## config.mk

```make
export PLATFORM = asap7
export DESIGN_NAME = hazard_controller_flat
export DESIGN_NICKNAME = d
export VERILOG_FILES = /design/src/rtl/hazard_controller_if.sv /design/src/rtl/hazard_controller.sv /design/src/flat_wrapper.sv
export SDC_FILE = /design/constraint.sdc
export NUM_CORES = 1
export LEC_CHECK = 0
export BUFFER_PORTS_ARGS = -buffer_cell BUFx4_ASAP7_75t_R
export CAP_MARGIN = 10
export CORE_MARGIN = 1
export CORE_UTILIZATION = 47
export CORNER = TC
export DETAILED_ROUTE_END_ITERATION = 16
export PLACE_DENSITY = 0.78
export SLEW_MARGIN = 20
export SYNTH_ARGS = -nofsm -noshare
export SYNTH_HDL_FRONTEND = slang
export SYNTH_SLANG_ARGS = --single-unit
```

## constraint.sdc

```tcl
# times in ps, capacitances in fF
create_clock -name i_clk -period 990 [get_ports i_clk]
set_clock_uncertainty 15 [all_clocks]
set_input_delay 99 -clock i_clk [delete_from_list [all_inputs] [get_ports i_clk]]
set_output_delay 99 -clock i_clk [all_outputs]
set_load 1 [all_outputs]
```

## src/rtl/hazard_controller_if.sv

```systemverilog
// Hazard controller signal bundle: pipeline register addresses and controls in, forwarding/stall/flush/memory handshake out.
// master drives the i_* side (pipeline), slave is the controller itself.
interface hazard_controller_if #(
  parameter int CNT_W = 16
);
  logic [4:0]       i_rs1_d;
  logic [4:0]       i_rs2_d;
  logic [4:0]       i_rs1_e;
  logic [4:0]       i_rs2_e;
  logic [4:0]       i_rd_e;
  logic [1:0]       i_result_src_e;
  logic             i_pc_src_e;
  logic [4:0]       i_rd_m;
  logic [4:0]       i_rd_w;
  logic             i_reg_write_m;
  logic             i_reg_write_w;
  logic             i_mem_access_m;
  logic             i_dmem_ready;
  logic [1:0]       o_forward_a_e;
  logic [1:0]       o_forward_b_e;
  logic             o_stall_f;
  logic             o_stall_d;
  logic             o_stall_e;
  logic             o_stall_m;
  logic             o_flush_d;
  logic             o_flush_e;
  logic             o_flush_w;
  logic             o_dmem_req;
  logic             o_mem_fault;
  logic [CNT_W-1:0] o_stall_count;

  modport master (
    output i_rs1_d, i_rs2_d, i_rs1_e, i_rs2_e, i_rd_e, i_result_src_e, i_pc_src_e,
           i_rd_m, i_rd_w, i_reg_write_m, i_reg_write_w, i_mem_access_m, i_dmem_ready,
    input  o_forward_a_e, o_forward_b_e, o_stall_f, o_stall_d, o_stall_e, o_stall_m,
           o_flush_d, o_flush_e, o_flush_w, o_dmem_req, o_mem_fault, o_stall_count
  );

  modport slave (
    input  i_rs1_d, i_rs2_d, i_rs1_e, i_rs2_e, i_rd_e, i_result_src_e, i_pc_src_e,
           i_rd_m, i_rd_w, i_reg_write_m, i_reg_write_w, i_mem_access_m, i_dmem_ready,
    output o_forward_a_e, o_forward_b_e, o_stall_f, o_stall_d, o_stall_e, o_stall_m,
           o_flush_d, o_flush_e, o_flush_w, o_dmem_req, o_mem_fault, o_stall_count
  );
endinterface

```

## src/rtl/hazard_controller.sv

```systemverilog
// RV32I hazard unit: same-cycle forwarding, load-use/branch stall-flush, data-memory wait FSM with timeout fault.
// All outputs combinational except o_mem_fault and o_stall_count; memory backpressure freezes F/D/E/M and bubbles W.
module hazard_controller #(
  parameter int MEM_TIMEOUT = 16,
  parameter int CNT_W       = 16
) (
  input logic               i_clk,
  input logic               i_rst,
  hazard_controller_if.slave hz
);
  localparam int WCW = $clog2(MEM_TIMEOUT + 1);
  localparam logic [WCW-1:0] WCNT_LAST = WCW'(MEM_TIMEOUT - 1);

  localparam logic [1:0] ST_IDLE  = 2'd0;
  localparam logic [1:0] ST_WAIT  = 2'd1;
  localparam logic [1:0] ST_FAULT = 2'd2;

  logic [1:0]       state_q, state_d;
  logic [WCW-1:0]   wcnt_q, wcnt_d;
  logic             fault_q, fault_d;
  logic [CNT_W-1:0] cnt_q, cnt_d;

  logic [1:0] fwd_a, fwd_b;
  logic       lw_stall, mem_stall, req;
  logic       stall_f, stall_d, stall_e, stall_m;
  logic       flush_d, flush_e, flush_w;

  always_comb begin
    fwd_a = 2'b00;
    if (hz.i_rs1_e != 5'd0 && hz.i_reg_write_m && hz.i_rd_m == hz.i_rs1_e)
      fwd_a = 2'b10;
    else if (hz.i_rs1_e != 5'd0 && hz.i_reg_write_w && hz.i_rd_w == hz.i_rs1_e)
      fwd_a = 2'b01;
    fwd_b = 2'b00;
    if (hz.i_rs2_e != 5'd0 && hz.i_reg_write_m && hz.i_rd_m == hz.i_rs2_e)
      fwd_b = 2'b10;
    else if (hz.i_rs2_e != 5'd0 && hz.i_reg_write_w && hz.i_rd_w == hz.i_rs2_e)
      fwd_b = 2'b01;
  end

  assign lw_stall = (hz.i_result_src_e == 2'b01) && (hz.i_rd_e != 5'd0) &&
                    ((hz.i_rd_e == hz.i_rs1_d) || (hz.i_rd_e == hz.i_rs2_d));

  // wcnt_q counts completed request cycles without ready; ready in cycle MEM_TIMEOUT still completes
  always_comb begin
    state_d   = state_q;
    wcnt_d    = wcnt_q;
    req       = 1'b0;
    mem_stall = 1'b0;
    case (state_q)
      ST_IDLE: begin
        req = hz.i_mem_access_m;
        if (hz.i_mem_access_m && !hz.i_dmem_ready) begin
          mem_stall = 1'b1;
          state_d   = ST_WAIT;
          wcnt_d    = WCW'(1);
        end
      end
      ST_WAIT: begin
        req = 1'b1;
        if (hz.i_dmem_ready) begin
          state_d = ST_IDLE;
          wcnt_d  = '0;
        end else begin
          mem_stall = 1'b1;
          if (wcnt_q == WCNT_LAST) state_d = ST_FAULT;
          else                     wcnt_d  = wcnt_q + 1'b1;
        end
      end
      ST_FAULT: mem_stall = 1'b1;
      default:  state_d   = ST_IDLE;
    endcase
  end

  assign fault_d = fault_q | (state_d == ST_FAULT);

  // A stalled branch/load-use stays in E/D and is reconsidered once memory releases
  always_comb begin
    stall_f = 1'b0; stall_d = 1'b0; stall_e = 1'b0; stall_m = 1'b0;
    flush_d = 1'b0; flush_e = 1'b0; flush_w = 1'b0;
    if (mem_stall) begin
      stall_f = 1'b1; stall_d = 1'b1; stall_e = 1'b1; stall_m = 1'b1;
      flush_w = 1'b1;
    end else if (hz.i_pc_src_e) begin
      flush_d = 1'b1; flush_e = 1'b1;
    end else if (lw_stall) begin
      stall_f = 1'b1; stall_d = 1'b1; flush_e = 1'b1;
    end
  end

  assign cnt_d = (stall_f && cnt_q != {CNT_W{1'b1}}) ? cnt_q + 1'b1 : cnt_q;

  always_ff @(posedge i_clk or posedge i_rst) begin
    if (i_rst) begin
      state_q <= ST_IDLE;
      wcnt_q  <= '0;
      fault_q <= 1'b0;
      cnt_q   <= '0;
    end else begin
      state_q <= state_d;
      wcnt_q  <= wcnt_d;
      fault_q <= fault_d;
      cnt_q   <= cnt_d;
    end
  end

  assign hz.o_forward_a_e = i_rst ? 2'b00 : fwd_a;
  assign hz.o_forward_b_e = i_rst ? 2'b00 : fwd_b;
  assign hz.o_stall_f     = ~i_rst & stall_f;
  assign hz.o_stall_d     = ~i_rst & stall_d;
  assign hz.o_stall_e     = ~i_rst & stall_e;
  assign hz.o_stall_m     = ~i_rst & stall_m;
  assign hz.o_flush_d     = ~i_rst & flush_d;
  assign hz.o_flush_e     = ~i_rst & flush_e;
  assign hz.o_flush_w     = ~i_rst & flush_w;
  assign hz.o_dmem_req    = ~i_rst & req;
  assign hz.o_mem_fault   = ~i_rst & fault_q;
  assign hz.o_stall_count = i_rst ? '0 : cnt_q;
endmodule

```

## src/flat_wrapper.sv

```systemverilog
// flat-port wrapper written by rule: the top's interface ports become plain ports
module hazard_controller_flat 
#(
  parameter int MEM_TIMEOUT = 16,
  parameter int CNT_W       = 16
)
  (i_clk, i_rst, hz_i_rs1_d, hz_i_rs2_d, hz_i_rs1_e, hz_i_rs2_e, hz_i_rd_e, hz_i_result_src_e, hz_i_pc_src_e, hz_i_rd_m, hz_i_rd_w, hz_i_reg_write_m, hz_i_reg_write_w, hz_i_mem_access_m, hz_i_dmem_ready, hz_o_forward_a_e, hz_o_forward_b_e, hz_o_stall_f, hz_o_stall_d, hz_o_stall_e, hz_o_stall_m, hz_o_flush_d, hz_o_flush_e, hz_o_flush_w, hz_o_dmem_req, hz_o_mem_fault, hz_o_stall_count);
  hazard_controller_if #(.CNT_W(CNT_W)) hz_i ();
  input logic i_clk;
  input logic i_rst;
  input wire logic [$bits(hz_i.i_rs1_d)-1:0] hz_i_rs1_d;
  input wire logic [$bits(hz_i.i_rs2_d)-1:0] hz_i_rs2_d;
  input wire logic [$bits(hz_i.i_rs1_e)-1:0] hz_i_rs1_e;
  input wire logic [$bits(hz_i.i_rs2_e)-1:0] hz_i_rs2_e;
  input wire logic [$bits(hz_i.i_rd_e)-1:0] hz_i_rd_e;
  input wire logic [$bits(hz_i.i_result_src_e)-1:0] hz_i_result_src_e;
  input wire logic [$bits(hz_i.i_pc_src_e)-1:0] hz_i_pc_src_e;
  input wire logic [$bits(hz_i.i_rd_m)-1:0] hz_i_rd_m;
  input wire logic [$bits(hz_i.i_rd_w)-1:0] hz_i_rd_w;
  input wire logic [$bits(hz_i.i_reg_write_m)-1:0] hz_i_reg_write_m;
  input wire logic [$bits(hz_i.i_reg_write_w)-1:0] hz_i_reg_write_w;
  input wire logic [$bits(hz_i.i_mem_access_m)-1:0] hz_i_mem_access_m;
  input wire logic [$bits(hz_i.i_dmem_ready)-1:0] hz_i_dmem_ready;
  output wire logic [$bits(hz_i.o_forward_a_e)-1:0] hz_o_forward_a_e;
  output wire logic [$bits(hz_i.o_forward_b_e)-1:0] hz_o_forward_b_e;
  output wire logic [$bits(hz_i.o_stall_f)-1:0] hz_o_stall_f;
  output wire logic [$bits(hz_i.o_stall_d)-1:0] hz_o_stall_d;
  output wire logic [$bits(hz_i.o_stall_e)-1:0] hz_o_stall_e;
  output wire logic [$bits(hz_i.o_stall_m)-1:0] hz_o_stall_m;
  output wire logic [$bits(hz_i.o_flush_d)-1:0] hz_o_flush_d;
  output wire logic [$bits(hz_i.o_flush_e)-1:0] hz_o_flush_e;
  output wire logic [$bits(hz_i.o_flush_w)-1:0] hz_o_flush_w;
  output wire logic [$bits(hz_i.o_dmem_req)-1:0] hz_o_dmem_req;
  output wire logic [$bits(hz_i.o_mem_fault)-1:0] hz_o_mem_fault;
  output wire logic [$bits(hz_i.o_stall_count)-1:0] hz_o_stall_count;
  assign hz_i.i_rs1_d = hz_i_rs1_d;
  assign hz_i.i_rs2_d = hz_i_rs2_d;
  assign hz_i.i_rs1_e = hz_i_rs1_e;
  assign hz_i.i_rs2_e = hz_i_rs2_e;
  assign hz_i.i_rd_e = hz_i_rd_e;
  assign hz_i.i_result_src_e = hz_i_result_src_e;
  assign hz_i.i_pc_src_e = hz_i_pc_src_e;
  assign hz_i.i_rd_m = hz_i_rd_m;
  assign hz_i.i_rd_w = hz_i_rd_w;
  assign hz_i.i_reg_write_m = hz_i_reg_write_m;
  assign hz_i.i_reg_write_w = hz_i_reg_write_w;
  assign hz_i.i_mem_access_m = hz_i_mem_access_m;
  assign hz_i.i_dmem_ready = hz_i_dmem_ready;
  assign hz_o_forward_a_e = hz_i.o_forward_a_e;
  assign hz_o_forward_b_e = hz_i.o_forward_b_e;
  assign hz_o_stall_f = hz_i.o_stall_f;
  assign hz_o_stall_d = hz_i.o_stall_d;
  assign hz_o_stall_e = hz_i.o_stall_e;
  assign hz_o_stall_m = hz_i.o_stall_m;
  assign hz_o_flush_d = hz_i.o_flush_d;
  assign hz_o_flush_e = hz_i.o_flush_e;
  assign hz_o_flush_w = hz_i.o_flush_w;
  assign hz_o_dmem_req = hz_i.o_dmem_req;
  assign hz_o_mem_fault = hz_i.o_mem_fault;
  assign hz_o_stall_count = hz_i.o_stall_count;
  hazard_controller #(.MEM_TIMEOUT(MEM_TIMEOUT), .CNT_W(CNT_W)) u_core (.i_clk(i_clk), .i_rst(i_rst), .hz(hz_i));
endmodule
```

==> results of run 1 <==
[sequential cells by signal, summed over array words and instances (netlist names)]
| name | count |
|---|---|
| u_core.cnt_q | 16 |
| u_core.fault_q | 1 |
| u_core.state_q | 2 |
| u_core.wcnt_q | 5 |
[kinds of logic after synthesis]
kind of cell,Yosys count,synth area share [%]
buffers and inverters,22,4.88
flip-flops,24,33.1
other,1,0.159
XOR/XNOR,41,24.3
AO/OA/AOI/OAI,19,7.58
AND/OR/NAND/NOR,85,30.0
[metrics by stage]
stage | setup WS (ps) | util (%) | cell area [µm²]
2_1_floorplan | 531 | - | 28.5
3_3_place_gp | 553 | 64.0 | 36.8
3_5_place_dp | 549 | 64.0 | 36.8
4_1_cts | 533 | 64.4 | 37.1
5_1_grt | 519 | 64.4 | 37.1
6_report | 536 | 64.4 | 37.1
[path summary, 6_finish.rpt]
kind	start	to	slack, ps	cells after the start
max in group asynchronous	i_rst	u_core.cnt_q[13]	819	3
min	u_core.wcnt_q[4]	u_core.wcnt_q[4]	38	1
max	u_core.state_q[0]	hz_o_stall_d	536	6
min reg2reg	u_core.wcnt_q[4]	u_core.wcnt_q[4]	38	1
max reg2reg	u_core.cnt_q[3]	u_core.cnt_q[13]	621	5
min in group asynchronous	i_rst	u_core.cnt_q[5]	99	3
[routing by layer]
metal  vias to the layer above  global-route usage, %  routed length [µm]
M4                          45                   3.31                  63
M7                           -                      0                   0
M1                         807                      -                   -
M5                           0                   3.55                  38
M3                         148                   14.9                 256
M6                           0                      0                   0
M2                        1079                   15.2                 170
[critical path: stages, from the launching register on]
cell and delay [ps]:
DFFASRHQNx1 77, INVx1 23, OA211x2 39, OR2x2 28, AOI21x1 59, NOR2x1 29, BUFx4 34
[final cells by class]
class | count | area, µm² | share of cell area (%)
Multi-Input combinational cell | 145 | 17.0 | 45.9
Sequential cell | 24 | 9.10 | 24.5
Timing Repair Buffer | 73 | 7.44 | 20.1
Tap cell | 56 | 1.63 | 4.41
Tie cell | 24 | 1.05 | 2.83
Inverter | 14 | 0.612 | 1.65
Clock buffer | 3 | 0.219 | 0.590
[synth_stat cells, types with 5 or more instances]
cell,instances
AND3x1,7
INVx1,14
XOR2x2,14
DFFASRHQNx1,24
NOR2x1,20
NAND2x1,6
BUFx2,6
AO21x1,5
AND2x2,7
OR2x2,5
OR5x1,6
OR4x1,9
OR3x1,7
XOR2x1,8
XNOR2x2,19
AND4x1,5
[cell usage in the layout, fill, tap and decap left out, drive strengths merged, types with 2 or more instances in the layout]
cell type	Yosys	routed
AND2	7	7
AND3	7	7
AND4	5	5
AND5	3	3
AO21	5	5
AOI21	2	2
BUF	8	76
DFFASRHQN	24	24
INV	14	14
NAND2	6	6
NOR2	21	21
OA21	2	2
OA211	4	4
OAI21	4	4
OR2	5	5
OR3	11	11
OR4	11	11
OR5	8	8
TIEHI	1	24
XNOR2	19	19
XOR2	22	22
[report_power, final]
| part | leakage, nW | internal [mW] | switching, mW |
|---|---|---|---|
| logic | 24.3 | 0.0300 | 0.0170 |
| registers | 4.33 | 0.0365 | 0.0124 |
| clock network | 0.205 | 0.00318 | 0.00796 |
==> impl_metrics.yaml, run 1 <==
status:
  status: "complete, no violations"
power:
  leakagePower_nw: 28.8
  total_power_uw: 107
  powerDensity_nw_per_um2: 2890
  max-vdd-ir-drop_mv: 0.779
final_layout:
  syn_to_final_growth_pct: 34.8
  nNetsFinal: 329
  num_antenna_cells: 0
  fin_cells: 339
  fillers: 303
  final_layout_size_suffix_gt1_share_pct: 48.1
synthesis:
  yosysWarnings: 1
  synth_flop_cell: "DFFASRHQNx1"
  synth.top_cell.area_share_pct: 33.1
  synth.largest_area_cell: "DFFASRHQNx1"
  netlist_area_um2: 27.5
  syn_area_per_cell_um2: 0.143
  yosysSeqAreaShare_pct: 33.1
  synth_cells: 192
  async_reset_ff_share_pct: 100
  synthTopCellsByArea: "DFFASRHQNx1, XNOR2x2, XOR2x2, NOR2x1, XOR2x1"
  synth_cell_types: 30
  ys_ff_latch: 24
placed_design:
  io_buffers: 72
  place_inst: 336
  hpwl_um: 447
  gp_congestion: 0.574
clocking:
  cts_root_buf: "BUFx2"
  clk_path_buf_depth: 2
  ctsHoldBuffers: 0
  worst_setup_hold_path_clk_slew_ps: 36
  cts_tree: "done"
  insertion_delay_ps: 48
  cts-resized-gates: 0
  cts_setup_buffers: 0
  numCtsBuffers: 3
  htree_levels: 1
  cts_sinks: 24
sta:
  finalCritPeriodShare_pct: 45.9
  hold_viol_final: 0
  setup-tns-final_ps: 0
  slew_viol_final: 0
  fmax_mhz: 2200
  period_needed_ps: 454
  fin_hold_ws_ps: 38.3
  setup_viol: 0
  maxSlewHeadroom_pct: 61.5
  tightest_slew_ps: 123
  rsz0062_at_grt: "false"
die:
  num_rows: 28
  fp.dieArea_um2: 93.1
  initial_core_util_pct: 47.8
  die_x_um: 9.65
  dieHeight_um: 9.65
  pin_count: 73
  coreArea_um2: 57.6
detailed_routing:
  avgRoutedWirePerCell_um: 1.56
  drt_wl_total_um: 529
  drtIter0Drc: 36
  vias: 2079
  dr.pass1.iters: 3
  ant_nets: 0
  routed_via_density: 6.13
  drc: 0
setup_path:
  cp_max_fo: 17
  critPathRequiredTime_ps: 876
  cp-end-kind: "output port"
  critical_path_class: "register to output port"
  startpoint_type: "register"
  worstPathArrival_ps: 340
global_route:
  grt_max_degree: 31
  gr-total-overflow: 0
  grt_pass1_wl_um: 894
  track_usage_pct: 7.53
  grt_pass1_vias: 2121
flow_run:
  cap_violations: 0
worst_hold_path:
  min_path_type: "register to register"
Power figures use the tool's default switching activity.
==> inputs of run 2 (changes only) <==
Settings changed: PLACE_DENSITY 0.78 to 0.81.
Clock period 990 ps to 408 ps, I/O delays scaled along.
==> run 2 against run 1 <==
Effect of this change:
- first-iteration DRC count is 92% lower
- non-clock buffer count up 5
- design area increased by 1.5%
- largest power group is now combinational logic
- highest routed layer unchanged
==> impl_metrics.yaml, run 2 (synthesis results as in run 1) <==
detailed_routing:
  avgRoutedWirePerCell_um: 1.49
  drc: 0
  wl_m3_um: 242
  dr.pass1.iters: 2
  drtIter0Drc: 3
  vias: 2046
  routedLengthm2_um: 172
  wl_m4_um: 69
  routed_via_density: 5.93
  ant_nets: 0
  drt_wl_total_um: 515
die:
  coreArea_um2: 57.6
  dieHeight_um: 9.65
  pin_count: 73
  num_rows: 28
  fp.dieArea_um2: 93.1
  die_x_um: 9.65
  initial_core_util_pct: 47.8
final_layout:
  multi_input_area_um2: 17.0
  num_antenna_cells: 0
  final_core_util_pct: 65.4
  top_register: "u_core.cnt_q"
  fillers: 302
  mostFrequentLayoutCells: "BUFx4, DFFASRHQNx1, TIEHIx1, NOR2x1, XNOR2x2"
  seqCellArea_um2: 9.10
  layout_commonest_cell: "BUFx4"
  largest_registers: "u_core.cnt_q: 16 flops, u_core.wcnt_q: 5 flops, u_core.state_q: 2 flops"
  final_layout_size_suffix_gt1_share_pct: 49.1
  nNetsFinal: 334
  syn_to_final_growth_pct: 36.8
  largest_reg_flops: 16
sta:
  tightest_slew_ps: 67.1
  setup-tns-final_ps: 0
  hold_viol_final: 0
  finalCritPeriodShare_pct: 90.3
  setup_viol: 0
  rsz0062_at_grt: "false"
  finalWorstSetupSlack_ps: 39.7
  maxSlewHeadroom_pct: 79.0
  fmax_mhz: 2720
  slew_viol_final: 0
  period_needed_ps: 368
setup_path:
  critPathBufInv: 0
  critical_path_class: "register to register"
  critPathTopFamily: "simple AND/OR/NAND/NOR gates"
  cp_max_fo: 6
  cpMostUsedCell: "OR3x2"
  cp-end-kind: "register"
  cpMaxStageDelayCell: "DFFASRHQNx1"
  crit_chain: "OR3x2 > OR3x2 > OR5x2 > OR4x1 > XOR2x2"
  worstPathArrival_ps: 389
  startpoint_type: "register"
  cp_slowest_stage_delay_ps: 85
  critPathRequiredTime_ps: 429
clocking:
  cts_tree: "done"
  numCtsBuffers: 3
  clk_path_buf_depth: 2
  cts_root_buf: "BUFx2"
  htree_levels: 1
  cts_setup_buffers: 0
  worst_setup_hold_path_clk_slew_ps: 41
  cts_sinks: 24
  ctsHoldBuffers: 0
  cts-resized-gates: 0
  insertion_delay_ps: 50
placed_design:
  io_buffers: 72
  gp_congestion: 0.568
  place_ws_ps: 45.9
  hpwl_um: 447
global_route:
  track_usage_pct: 7.26
  gr-total-overflow: 0
  grt_max_degree: 32
  grt_pass1_wl_um: 868
  grt_pass1_vias: 2087
flow_run:
  cap_violations: 0
worst_hold_path:
  min_path_type: "primary input to register"
power:
  leakagePower_nw: 29.6
  total_power_uw: 267
  powerDensity_nw_per_um2: 7090
  max-vdd-ir-drop_mv: 2.03
status:
  status: "complete, no violations"
==> run 2: cell count changes in the layout (fill, tap and decap cells not counted), sizes merged <==
cell / delta
BUF: +5
INV: +1
==> run 2: worst paths after layout <==
path	startpoint	to	slack [ps]	cells past startpoint
worst max-delay path	u_core.cnt_q[0]	u_core.cnt_q[13]	40	5
worst max register to register	u_core.cnt_q[0]	u_core.cnt_q[13]	40	5
min in group asynchronous	i_rst	u_core.cnt_q[4]	27	3
worst min register to register	u_core.wcnt_q[4]	u_core.wcnt_q[4]	41	1
worst min-delay path	hz_i_mem_access_m	u_core.wcnt_q[4]	22	4
max in group asynchronous	i_rst	u_core.cnt_q[2]	313	3
==> run 2: through the flow <==
stage	std cells	hold slack [ps]	instance area (µm²)
6_report	345	21.8	37.6
5_1_grt	345	21.3	37.6
4_1_cts	341	21.2	37.3
3_5_place_dp	337	41.1	37.0
3_3_place_gp	337	42.1	37.0
2_1_floorplan	215	38.5	28.5
==> run 2: cell type report <==
type	count	area share, %
Multi-Input combinational cell	145	45.2
Tap cell	56	4.34
Inverter	14	1.63
Sequential cell	24	24.2
Tie cell	24	2.79
Clock inverter	1	0.194
Timing Repair Buffer	78	21.1
Clock buffer	3	0.581
==> run 2: tightest hold or removal path: stages <==
cell     delay (ps)
BUFx4            20
AO21x1           17
AND2x2           21
AOI21x1           9
==> run 2: layer usage <==
metal / vias to the layer above / track usage (%) / share of wire [%]
M1: 817 / - / -
M2: 1048 / 14.5 / 33
M3: 142 / 14.5 / 47
M4: 39 / 3.99 / 13
M5: 0 / 2.60 / 6.0
M6: 0 / 0 / 0
M7: - / 0 / 0
==> run 2: power by group <==
group / switching (mW) / internal, mW / total (mW)
combinational: 0.0441 / 0.0756 / 0.120
sequential: 0.0281 / 0.0885 / 0.117
clock: 0.0216 / 0.00871 / 0.0303
total: 0.0939 / 0.173 / 0.267
==> inputs of run 3 (changes only) <==
Settings changed: ABC_AREA from default to 1, CAP_MARGIN 10 to 25, PLACE_DENSITY 0.81 to 0.78.
==> run 3 against run 2 <==
Effect of this change:
- global-route usage increased by 0.42 points
- highest routed layer unchanged
- clock power increased by 4%
- clock-buffer cell count unchanged
- die area increased by 21%
- flip-flop and latch count unchanged
- synthesized cell count increased by 47%
- wire length increased by 28%
- synthesized area increased by 27%
- total power decreased by 0.84%
- critical path type is now register to output port
- design area increased by 20%
- critical path depth increased by 2
- sequential power decreased by 23%
==> impl_metrics.yaml, run 3 <==
status:
  status: "complete, no violations"
final_layout:
  top_register: "u_core.cnt_q"
  final_layout_size_suffix_gt1_share_pct: 42.6
  fillers: 423
  largest_registers: "u_core.cnt_q: 16 flops, u_core.wcnt_q: 5 flops, u_core.state_q: 2 flops"
  syn_to_final_growth_pct: 28.6
  largest_reg_flops: 16
  layout_commonest_cell: "BUFx4"
  num_antenna_cells: 0
  mostFrequentLayoutCells: "BUFx4, NOR2x1, INVx1, DFFASRHQNx1, TIEHIx1"
  nNetsFinal: 421
sta:
  period_needed_ps: 383
  maxSlewHeadroom_pct: 68.5
  slew_viol_final: 0
  hold_viol_final: 0
  setup_viol: 0
  tightest_slew_ps: 101
  setup-tns-final_ps: 0
  finalCritPeriodShare_pct: 93.8
  fin_hold_ws_ps: 10.2
  rsz0062_at_grt: "false"
  fmax_mhz: 2610
  finalWorstSetupSlack_ps: 25.2
setup_path:
  cp_max_fo: 6
  critical_path_class: "register to output port"
  crit_chain: "INVx1 > OR3x1 > NOR2x1 > OR3x1 > AOI21x1 > NOR2x1 > BUFx4"
  worstPathArrival_ps: 327
  crit_start: "u_core.state_q[1]"
  cp_slowest_stage_delay_ps: 87
  cpMaxStageDelayCell: "DFFASRHQNx1"
  r2r_start: "u_core.state_q[1]"
  cp-end-kind: "output port"
  startpoint_type: "register"
  critPathRequiredTime_ps: 352
global_route:
  track_usage_pct: 7.68
  gr-total-overflow: 0
  grt_max_degree: 29
  grt_pass1_vias: 2691
  grt_pass1_wl_mm: 1.14
synthesis:
  synth_flop_cell: "DFFASRHQNx1"
  synthSimpleGateAreaFrac_pct: 39.8
  synth_cell_types: 35
  synthMostInstantiatedCell: "NOR2x1"
  synth_comb_area_leader: "simple AND/OR/NAND/NOR gates"
  yosysWarnings: 1
  synth.largest_area_cell: "DFFASRHQNx1"
  synth_fa_ha_area_share_pct: 0
  yosysSeqAreaShare_pct: 26.0
  syn_area_per_cell_um2: 0.124
  ys_ff_latch: 24
  synthXorXnorAreaFrac_pct: 9.61
  synth.top_cell.area_share_pct: 26.0
  yosys-top-cells-count: "NOR2x1, INVx1, DFFASRHQNx1, NOR2x2, AOI21x1"
  synthTopCellsByArea: "DFFASRHQNx1, NOR2x1, NOR2x2, XOR2x2, INVx1"
  synth-compound-area-share_pct: 16.8
  async_reset_ff_share_pct: 100
  netlist_area_um2: 35.0
  synth_cells: 282
die:
  coreArea_um2: 71.9
  die_x_um: 10.6
  fp.dieArea_um2: 113
  num_rows: 31
  pin_count: 73
  initial_core_util_pct: 48.8
  dieHeight_um: 10.6
placed_design:
  gp_congestion: 0.542
  io_buffers: 72
  place_ws_ps: 74.4
  hpwl_um: 568
flow_run:
  cap_violations: 0
detailed_routing:
  avgRoutedWirePerCell_um: 1.50
  routed_via_density: 5.92
  vias: 2595
  ant_nets: 0
  drt_wl_total_um: 658
  drtIter0Drc: 29
  drc: 0
  dr.pass1.iters: 3
power:
  leakagePower_nw: 36.0
  total_power_uw: 264
  powerDensity_nw_per_um2: 5870
  max-vdd-ir-drop_mv: 1.72
clocking:
  cts-resized-gates: 0
  cts_setup_buffers: 0
  worst_setup_hold_path_clk_slew_ps: 45
  numCtsBuffers: 3
  ctsHoldBuffers: 0
  cts_root_buf: "BUFx2"
  insertion_delay_ps: 52
  cts_tree: "done"
  cts_sinks: 24
  clk_path_buf_depth: 2
  htree_levels: 1
worst_hold_path:
  min_path_type: "primary input to register"
  worstHoldStart: "hz_i_dmem_ready"
## run 3: cell types whose count changed in the layout (fill, tap and decap cells not counted), moves of 6 or more
cell	change
AOI21x1	+13
XOR2x1	-8
OR4x1	-7
NOR2x1	+38
NAND2x1	+7
NOR2x2	+16
OA21x2	+8
INVx1	+26
AND2x2	+6
XNOR2x2	-12
## run 3: critical path: cells and delay by family (launching register included)
family                 cells  cell delay [ps]
buffers and inverters      2               54
flip-flops                 1               87
AO/OA/AOI/OAI              1               39
AND/OR/NAND/NOR            4               94
## run 3: metrics by stage
stage / instance area (µm²) / instances / util, %
global placement: 44.8 / 434 / 62.3
CTS: 45.1 / 438 / 62.7
finish: 45.1 / 438 / 62.7
detailed placement: 44.8 / 434 / 62.3
floorplan: 36.0 / 305 / -
global route: 45.1 / 438 / 62.7
## run 3: cell type report
| cell class | instances | area (µm²) | area share (%) |
|---|---|---|---|
| sequential | 24 | 9.10 | 20.2 |
| tap | 62 | 1.81 | 4.01 |
| inverter | 44 | 2.03 | 4.50 |
| tie | 24 | 1.05 | 2.33 |
| multi-input combinational | 206 | 23.2 | 51.5 |
| clock inverter | 1 | 0.0729 | 0.162 |
| timing repair buffer | 74 | 7.58 | 16.8 |
| clock buffer | 3 | 0.219 | 0.485 |
## run 3: logic make-up after synthesis
logic type | after synthesis
simple gates | 133
compound gates | 52
buf+inv | 51
flops | 24
xor+xnor | 21
other cells | 1
## run 3: worst paths after layout
check	endpoint	slack, ps	cells past startpoint
setup / recovery	hz_o_stall_f	25	7
hold / removal	u_core.state_q[0]	10	3
setup reg to reg	u_core.cnt_q[6]	65	8
hold reg to reg	u_core.cnt_q[15]	49	1
max in group asynchronous	u_core.cnt_q[11]	294	3
min in group asynchronous	u_core.cnt_q[5]	42	3
## run 3: layer usage
layer  vias to the layer above  wire length [µm]  GRT usage [%]
M1                        1054                 -              -
M2                        1359               225           15.3
M3                         141               325           15.8
M4                          41                70           3.21
M5                           0                36           3.08
M6                           0                 0              0
M7                           -                 0              0
## run 3: power by group
part | total, mW | internal (mW) | switching [mW]
sequential | 0.0901 | 0.0725 | 0.0177
clock | 0.0315 | 0.00872 | 0.0228
combinational | 0.143 | 0.0697 | 0.0731
